## src/rtl/conv_matrix_buf.sv

```systemverilog
// ---------------------------------------------------------------------------
// conv_matrix_buf
//
// ROWS x COLS matrix buffer for convolution front-ends.  A matrix is loaded
// as a raster stream of N = ROWS*COLS words and then streamed back out,
// either in row-major or column-major (transposed) order.  The contents are
// kept after a readback, so the same matrix can be read any number of times.
//
// Ports
//   clk         in   single clock, rising edge
//   rst_n       in   asynchronous active-low reset
//   start_load  in   pulse: begin raster load of N words (IDLE or FULL)
//   din_valid   in   din holds a word to write (only honoured in LOAD)
//   din         in   write data, DATA_W bits, stored unmodified
//   din_ready   out  block accepts din this cycle (state LOAD)
//   start_read  in   pulse: begin readback of N words (FULL only)
//   col_major   in   readback order, sampled with an accepted start_read
//   dout        out  read data, holds its value between valid words
//   dout_valid  out  dout valid this cycle
//   dout_last   out  dout is the Nth word of a readback
//   full        out  all N words loaded since the last start_load
//   busy        out  state is CLEAR, LOAD or READ
//   wr_count    out  words accepted in the current load
//
// Build option
//   CONV_MATRIX_BUF_MEM_CLEAR_EN  when defined, the block walks through the
//   whole memory writing zero after every reset release (state CLEAR) before
//   it becomes IDLE.  When undefined there is no clear logic at all.
// ---------------------------------------------------------------------------
module conv_matrix_buf #(
    parameter  int DATA_W = 8,
    parameter  int ROWS   = 8,
    parameter  int COLS   = 8,
    localparam int N      = ROWS * COLS,
    localparam int CW     = $clog2(N + 1)
) (
    input  logic              clk,
    input  logic              rst_n,
    input  logic              start_load,
    input  logic              din_valid,
    input  logic [DATA_W-1:0] din,
    output logic              din_ready,
    input  logic              start_read,
    input  logic              col_major,
    output logic [DATA_W-1:0] dout,
    output logic              dout_valid,
    output logic              dout_last,
    output logic              full,
    output logic              busy,
    output logic [CW-1:0]     wr_count
);

    localparam int AW = $clog2(N);      // memory address width
    localparam int RW = $clog2(ROWS);   // row counter width
    localparam int KW = $clog2(COLS);   // column counter width

    typedef enum logic [2:0] {
        ST_IDLE  = 3'd0,
        ST_CLEAR = 3'd1,
        ST_LOAD  = 3'd2,
        ST_FULL  = 3'd3,
        ST_READ  = 3'd4
    } state_t;

    state_t state_q, state_d;

    // Load side
    logic [CW-1:0] wr_count_q, wr_count_d;

    // Read address generator
    logic [AW-1:0] rd_addr_q, rd_addr_d;
    logic [AW-1:0] rd_cnt_q,  rd_cnt_d;
    logic [RW-1:0] rd_row_q,  rd_row_d;
    logic [KW-1:0] rd_col_q,  rd_col_d;
    logic          rd_order_q, rd_order_d;   // 1 = column-major

    // Output pipeline
    logic [DATA_W-1:0] dout_q;
    logic              dout_valid_q;
    logic              dout_last_q;

    // Storage and its single write port
    logic [DATA_W-1:0] mem_q [N];
    logic              mem_we;
    logic [AW-1:0]     mem_waddr;
    logic [DATA_W-1:0] mem_wdata;

    // Handshake decodes
    logic idle_open;   // IDLE may accept start_load (no clear pending)
    logic load_go;
    logic read_go;
    logic wr_accept;
    logic wr_last;
    logic rd_issue;
    logic rd_final;

`ifdef CONV_MATRIX_BUF_MEM_CLEAR_EN
    logic          clr_pending_q, clr_pending_d;
    logic [AW-1:0] clr_addr_q,    clr_addr_d;
    logic          clr_done;

    // The pending flag is set by reset, so the block passes through exactly
    // one IDLE cycle after release and then sweeps the memory.
    assign idle_open = ~clr_pending_q;
    assign clr_done  = (clr_addr_q == AW'(N - 1));
`else
    assign idle_open = 1'b1;
`endif

    // start_load wins over start_read when both arrive in FULL.
    assign load_go   = start_load &
                       (((state_q == ST_IDLE) & idle_open) | (state_q == ST_FULL));
    assign read_go   = start_read & ~start_load & (state_q == ST_FULL);
    assign wr_accept = (state_q == ST_LOAD) & din_valid;
    assign wr_last   = wr_accept & (wr_count_q == CW'(N - 1));
    assign rd_issue  = (state_q == ST_READ);
    assign rd_final  = rd_issue & (rd_cnt_q == AW'(N - 1));

    // -----------------------------------------------------------------------
    // FSM: state register
    // -----------------------------------------------------------------------
    always_ff @(posedge clk or negedge rst_n) begin
        if (!rst_n) begin
            state_q <= ST_IDLE;
        end else begin
            state_q <= state_d;
        end
    end

    // -----------------------------------------------------------------------
    // FSM: next-state logic
    // -----------------------------------------------------------------------
    always_comb begin
        state_d = state_q;
        case (state_q)
            ST_IDLE: begin
`ifdef CONV_MATRIX_BUF_MEM_CLEAR_EN
                if (clr_pending_q) begin
                    state_d = ST_CLEAR;
                end else if (load_go) begin
                    state_d = ST_LOAD;
                end
`else
                if (load_go) begin
                    state_d = ST_LOAD;
                end
`endif
            end
`ifdef CONV_MATRIX_BUF_MEM_CLEAR_EN
            ST_CLEAR: begin
                if (clr_done) begin
                    state_d = ST_IDLE;
                end
            end
`endif
            ST_LOAD: begin
                if (wr_last) begin
                    state_d = ST_FULL;
                end
            end
            ST_FULL: begin
                if (load_go) begin
                    state_d = ST_LOAD;
                end else if (read_go) begin
                    state_d = ST_READ;
                end
            end
            ST_READ: begin
                // Returning to FULL after the last address means a new
                // start_read can be taken in the cycle that shows dout_last.
                if (rd_final) begin
                    state_d = ST_FULL;
                end
            end
            default: state_d = ST_IDLE;
        endcase
    end

    // -----------------------------------------------------------------------
    // FSM: state-decoded outputs
    // -----------------------------------------------------------------------
    always_comb begin
        din_ready = (state_q == ST_LOAD);
        busy      = (state_q == ST_CLEAR) | (state_q == ST_LOAD) | (state_q == ST_READ);
        // The matrix stays complete while it is being read back.
        full      = (state_q == ST_FULL) | (state_q == ST_READ);
    end

    // -----------------------------------------------------------------------
    // Load counter: doubles as the raster write address r*COLS+c
    // -----------------------------------------------------------------------
    always_comb begin
        wr_count_d = wr_count_q;
        if (load_go) begin
            wr_count_d = '0;
        end else if (wr_accept) begin
            wr_count_d = wr_count_q + CW'(1);
        end
    end

    always_ff @(posedge clk or negedge rst_n) begin
        if (!rst_n) begin
            wr_count_q <= '0;
        end else begin
            wr_count_q <= wr_count_d;
        end
    end

    // -----------------------------------------------------------------------
    // Read address generator
    //   row-major:    address simply increments
    //   column-major: row index runs fastest; stepping a row adds COLS, and
    //                 wrapping the row restarts at the next column's top.
    // -----------------------------------------------------------------------
    always_comb begin
        rd_addr_d  = rd_addr_q;
        rd_cnt_d   = rd_cnt_q;
        rd_row_d   = rd_row_q;
        rd_col_d   = rd_col_q;
        rd_order_d = rd_order_q;
        if (read_go) begin
            rd_addr_d  = '0;
            rd_cnt_d   = '0;
            rd_row_d   = '0;
            rd_col_d   = '0;
            rd_order_d = col_major;
        end else if (rd_issue) begin
            rd_cnt_d = rd_cnt_q + AW'(1);
            if (!rd_order_q) begin
                rd_addr_d = rd_addr_q + AW'(1);
            end else if (rd_row_q == RW'(ROWS - 1)) begin
                rd_row_d  = '0;
                rd_col_d  = rd_col_q + KW'(1);
                rd_addr_d = AW'(rd_col_q) + AW'(1);
            end else begin
                rd_row_d  = rd_row_q + RW'(1);
                rd_addr_d = rd_addr_q + AW'(COLS);
            end
        end
    end

    always_ff @(posedge clk or negedge rst_n) begin
        if (!rst_n) begin
            rd_addr_q  <= '0;
            rd_cnt_q   <= '0;
            rd_row_q   <= '0;
            rd_col_q   <= '0;
            rd_order_q <= 1'b0;
        end else begin
            rd_addr_q  <= rd_addr_d;
            rd_cnt_q   <= rd_cnt_d;
            rd_row_q   <= rd_row_d;
            rd_col_q   <= rd_col_d;
            rd_order_q <= rd_order_d;
        end
    end

    // -----------------------------------------------------------------------
    // Memory clear sweep (optional)
    // -----------------------------------------------------------------------
`ifdef CONV_MATRIX_BUF_MEM_CLEAR_EN
    always_comb begin
        clr_pending_d = clr_pending_q;
        clr_addr_d    = '0;
        if ((state_q == ST_IDLE) && clr_pending_q) begin
            clr_pending_d = 1'b0;
        end
        if (state_q == ST_CLEAR) begin
            clr_addr_d = clr_addr_q + AW'(1);
        end
    end

    always_ff @(posedge clk or negedge rst_n) begin
        if (!rst_n) begin
            clr_pending_q <= 1'b1;
            clr_addr_q    <= '0;
        end else begin
            clr_pending_q <= clr_pending_d;
            clr_addr_q    <= clr_addr_d;
        end
    end
`endif

    // -----------------------------------------------------------------------
    // Memory write port: load data, or zeros during the clear sweep
    // -----------------------------------------------------------------------
    always_comb begin
        mem_we    = wr_accept;
        mem_waddr = AW'(wr_count_q);
        mem_wdata = din;
`ifdef CONV_MATRIX_BUF_MEM_CLEAR_EN
        if (state_q == ST_CLEAR) begin
            mem_we    = 1'b1;
            mem_waddr = clr_addr_q;
            mem_wdata = '0;
        end
`endif
    end

    // No reset on the array itself so it maps onto block RAM.
    always_ff @(posedge clk) begin
        if (mem_we) begin
            mem_q[mem_waddr] <= mem_wdata;
        end
    end

    // -----------------------------------------------------------------------
    // Registered read: data, valid and last line up one cycle after the
    // address is issued.  dout only loads on a read so it holds between
    // streams.
    // -----------------------------------------------------------------------
    always_ff @(posedge clk or negedge rst_n) begin
        if (!rst_n) begin
            dout_q       <= '0;
            dout_valid_q <= 1'b0;
            dout_last_q  <= 1'b0;
        end else begin
            dout_valid_q <= rd_issue;
            dout_last_q  <= rd_final;
            if (rd_issue) begin
                dout_q <= mem_q[rd_addr_q];
            end
        end
    end

    assign dout       = dout_q;
    assign dout_valid = dout_valid_q;
    assign dout_last  = dout_last_q;
    assign wr_count   = wr_count_q;

endmodule

```

## config.mk

```make
export PLATFORM = asap7
export DESIGN_NAME = conv_matrix_buf
export DESIGN_NICKNAME = d
export VERILOG_FILES = /design/src/rtl/conv_matrix_buf.sv
export SDC_FILE = /design/constraint.sdc
export NUM_CORES = 1
export LEC_CHECK = 0
export ABC_AREA = 1
export BUFFER_PORTS_ARGS = -buffer_cell BUFx4_ASAP7_75t_R
export CORE_ASPECT_RATIO = 1.4
export CORE_MARGIN = 1
export CORE_UTILIZATION = 45
export CORNER = TC
export DETAILED_ROUTE_END_ITERATION = 10
export PLACE_DENSITY_LB_ADDON = 0.12
export SLEW_MARGIN = 0
export SYNTH_ARGS = -nofsm -noshare
export SYNTH_HDL_FRONTEND = slang
export SYNTH_SLANG_ARGS = --single-unit
```

## constraint.sdc

```tcl
# times in ps, capacitances in fF
create_clock -name clk -period 510 [get_ports clk]
set_input_delay 25.5 -clock clk [delete_from_list [all_inputs] [get_ports clk]]
set_output_delay 25.5 -clock clk [all_outputs]
set_load 5 [all_outputs]
```

==> impl_metrics.csv <==
group,metric,value,unit
die,core-area,881,um^2
die,dieArea,1010,um^2
die,die_x,27.1,um
clock_network,htreeDepth,1,
setup_path,critPathRequiredTime,594,ps
layout,syn2layout_area_growth,3.96,%
placement,port-buffer-count,33,
synth,synth.distinct_cells,38,
timing,setup_viol,0,
synth,async_reset_ff_share,7.08,%
worst_hold_path,hp-class,"input port to flip-flop",
layout,finalInstanceArea,414,um^2
synth,yosys.area_share.simple,21.8,%
pwr,power.density,10200,nW/um^2
synth,syn_avg_cell_area,0.129,um^2
layout,nets,3065,
setup_path,cp_max_fo,16,
routing,ant_nets,0,
clock_network,cts_tree,"done",
run_status,status,"finished, final reports clean",
global_routing,grt.busiest_layer,"M2",
routing,viasPerCell,7.86,
global_routing,track_usage,11.7,%
timing,hold_violations,0,
clock_network,cts_buffer_depth,3,
timing,fin_ws,72.9,ps
timing,worstMarginPinSlew,245,ps
global_routing,grt_max_degree,68,
synth,synth-seq-area-share,41.2,%
synth,syn_area,398,um^2
clock_network,clk_pin_slew,23,ps
die,top_level_ports,34,
pwr,internal_power,0.00255,W
routing,vias,26700,
clock_network,cts_made_buffers,29,
placement,place_congestion,0.581,
synth,synth_comb_area_leader,"compound AO/OA/AOI/OAI gates",
synth,synthFlopType,"DFFHQNx1",
timing,min_period,437,ps
synth,synthXorXnorAreaFrac,0.121,%
pwr,total_leakage_power,388,nW
pwr,netSwitchingFraction,39.5,%
global_routing,grt_pass1_wl,14.5,mm
pwr,comb_power_share,41.6,%
routing,wirelength,10.0,mm
setup_path,crit_type,"flip-flop to flip-flop",
timing,worst_clock_skew,14.2,ps
global_routing,grt_util_m2,28.1,%
placement,place_ws,79.4,ps
timing,setup_tns,0,ps
routing,drtPass1Iterations,7,
synth,yosys_warnings,1,
clock_network,cts.repair.resized,0,
job,cap_violations,0,
clock_network,clk_latency,105,ps
synth,synth_fa_ha_area_share,0,%
pwr,seqPwrFrac,34.9,%
pwr,ir_drop,4.35,mV
clock_network,clock_sink_count,551,
synth,syn_inst,3097,
layout,n_antenna_cell,0,
timing,max_slew_margin,23.5,%
synth,synth_compound_area_share,28.7,%
clock_network,cts_root_buffer,"BUFx8",
placement,dpl-instance-area,399,um^2
die,initial_core_util,45.2,%
routing,route.detailed.drc,0,
pwr,p_clk_share,23.5,%
die,dieHeight,37.2,um
routing,drt_iter0_drc,508,
synth,synth-seq-cells,551,
global_routing,gr-usage-m4,1.29,%
timing,rsz0062_at_grt,"no",
die,rows,130,
timing,fin_crit_sh,85.7,%
layout,drive_above_1_share,19.5,%
setup_path,setup.worst_path.end_class,"flip-flop",
timing,fmax,2.29,GHz
setup_path,start_kind,"flip-flop",
setup_path,arrival,521,ps
placement,hpwlAfterDp,6.37,mm
timing,maxSlewViolCount,0,
global_routing,overflow,0,
pwr,power_switching,0.00166,W
routing,wl_per_cell,2.95,um
global_routing,grt_pass1_vias,23300,
global_routing,use_m3,25.6,%
## cells in the final DEF (no fill, tap or decap), types with 3 or more instances in the layout
master	Yosys	final
AND2x2	31	31
AND3x1	42	42
AO21x1	350	350
AO22x1	4	4
AOI211x1	12	12
AOI21x1	178	178
AOI221x1	9	9
AOI22x1	27	27
BUFx10	0	5
BUFx16f	0	26
BUFx2	157	29
BUFx24	0	5
BUFx3	29	38
BUFx4	1	33
BUFx4f	12	6
BUFx6f	24	10
BUFx8	0	3
DFFASRHQNx1	39	39
DFFHQNx1	512	512
INVx1	294	285
INVx2	3	9
INVx3	1	8
NAND2x1	402	402
NAND2x2	46	46
NAND3x1	22	22
NOR2x1	346	346
NOR3x1	7	7
OA21x2	325	325
OAI21x1	176	176
OR2x2	7	7
OR3x1	21	21
TIEHIx1	1	39
XOR2x2	3	3
## final cells by class
| class | count | area, um^2 |
|---|---|---|
| Fill cell | 4304 | 467 |
| Multi-Input combinational cell | 2022 | 202 |
| Sequential cell | 551 | 164 |
| Inverter | 298 | 13.3 |
| Clock buffer | 45 | 12.5 |
| Timing Repair Buffer | 110 | 10.5 |
| Tap cell | 326 | 9.51 |
| Tie cell | 39 | 1.71 |
| Clock inverter | 8 | 0.860 |
## power by group through the flow
stage          clock (W)  combinational [W]  sequential [W]
3_3_place_gp           0            0.00174         0.00152
6_report        0.000989            0.00175         0.00147
3_5_place_dp           0            0.00174         0.00152
2_1_floorplan          0            0.00143         0.00150
4_1_cts         0.000995            0.00175         0.00148
5_1_grt          0.00103            0.00182         0.00148
## layer usage
| metal | wire [um] | share of wire [%] |
|---|---|---|
| M2 | 3960 | 39 |
| M3 | 5200 | 52 |
| M4 | 718 | 7.2 |
| M5 | 157 | 1.6 |
| M6 | 0 | 0 |
| M7 | 0 | 0 |
## metrics by stage
| stage | total power, W | instances | utilization (%) | hold WS [ps] |
|---|---|---|---|---|
| 3_5_place_dp | 0.00326 | 3319 | 45.2 | 49.0 |
| 2_1_floorplan | 0.00293 | 3135 | - | 4.34 |
| 3_3_place_gp | 0.00326 | 3319 | 45.2 | 49.5 |
| 4_1_cts | 0.00422 | 3399 | 47.0 | 1.71 |
| 6_report | 0.00422 | 3399 | 47.0 | 6.21 |
| 5_1_grt | 0.00433 | 3399 | 47.0 | 3.93 |
## cells by family (layout without fill, tap and decap cells)
kind of cell           after synthesis  after routing
AO/OA/AOI/OAI                     1088           1088
XOR/XNOR                             3              3
buffers and inverters              523            461
flip-flops                         551            551
other                                1             39
AND/OR/NAND/NOR                    931            931
## synthesized netlist by cell type, drive strengths merged, types with 27 or more instances
cell type  instances  share of area (%)
DFFHQN           512                 37
NOR2             348                7.7
AO21             350                7.7
OAI21            176                5.2
NAND2            448                 11
AND2              33               0.75
INV              298                3.3
BUF              225                4.9
OA21             325                8.3
DFFASRHQN         39                3.7
AOI22             27               0.99
AND3              44                1.0
AOI21            178                5.2
## worst paths after layout
path	startpoint	endpoint	slack, ps	cells after the start
max reg2reg	state_q[1]	mem_q[36][2]	73	8
max	state_q[1]	mem_q[36][2]	73	8
min in group asynchronous	rst_n	rd_cnt_q[5]	7	4
min reg2reg	rd_row_q[1]	rd_row_q[1]	58	1
min	din[6]	mem_q[0][6]	6	3
max in group asynchronous	rst_n	dout[0]	450	4
## timing repair
item                       in CTS  in global routing
hold buffers                   27                  0
setup buffers                   0                  0
setup endpoints to repair       0                  0
hold endpoints to repair      185                  0
## registers in the layout, summed over array words and instances (netlist names)
name	flops
wr_count	7
dout_valid	1
rd_order_q	1
dout_last	1
mem_q	512
rd_cnt_q	6
rd_col_q	3
state_q	3
rd_addr_q	6
dout	8
rd_row_q	3
## worst max-delay path, cell delays in order (launching register included)
cell,delay [ps]
DFFASRHQNx1,78
INVx3,17
AND3x1,46
NAND2x2,28
NOR2x2,21
AND3x1,95
NAND2x2,66
NAND2x1,27
OA21x2,25
Power figures use the tool's default switching activity.
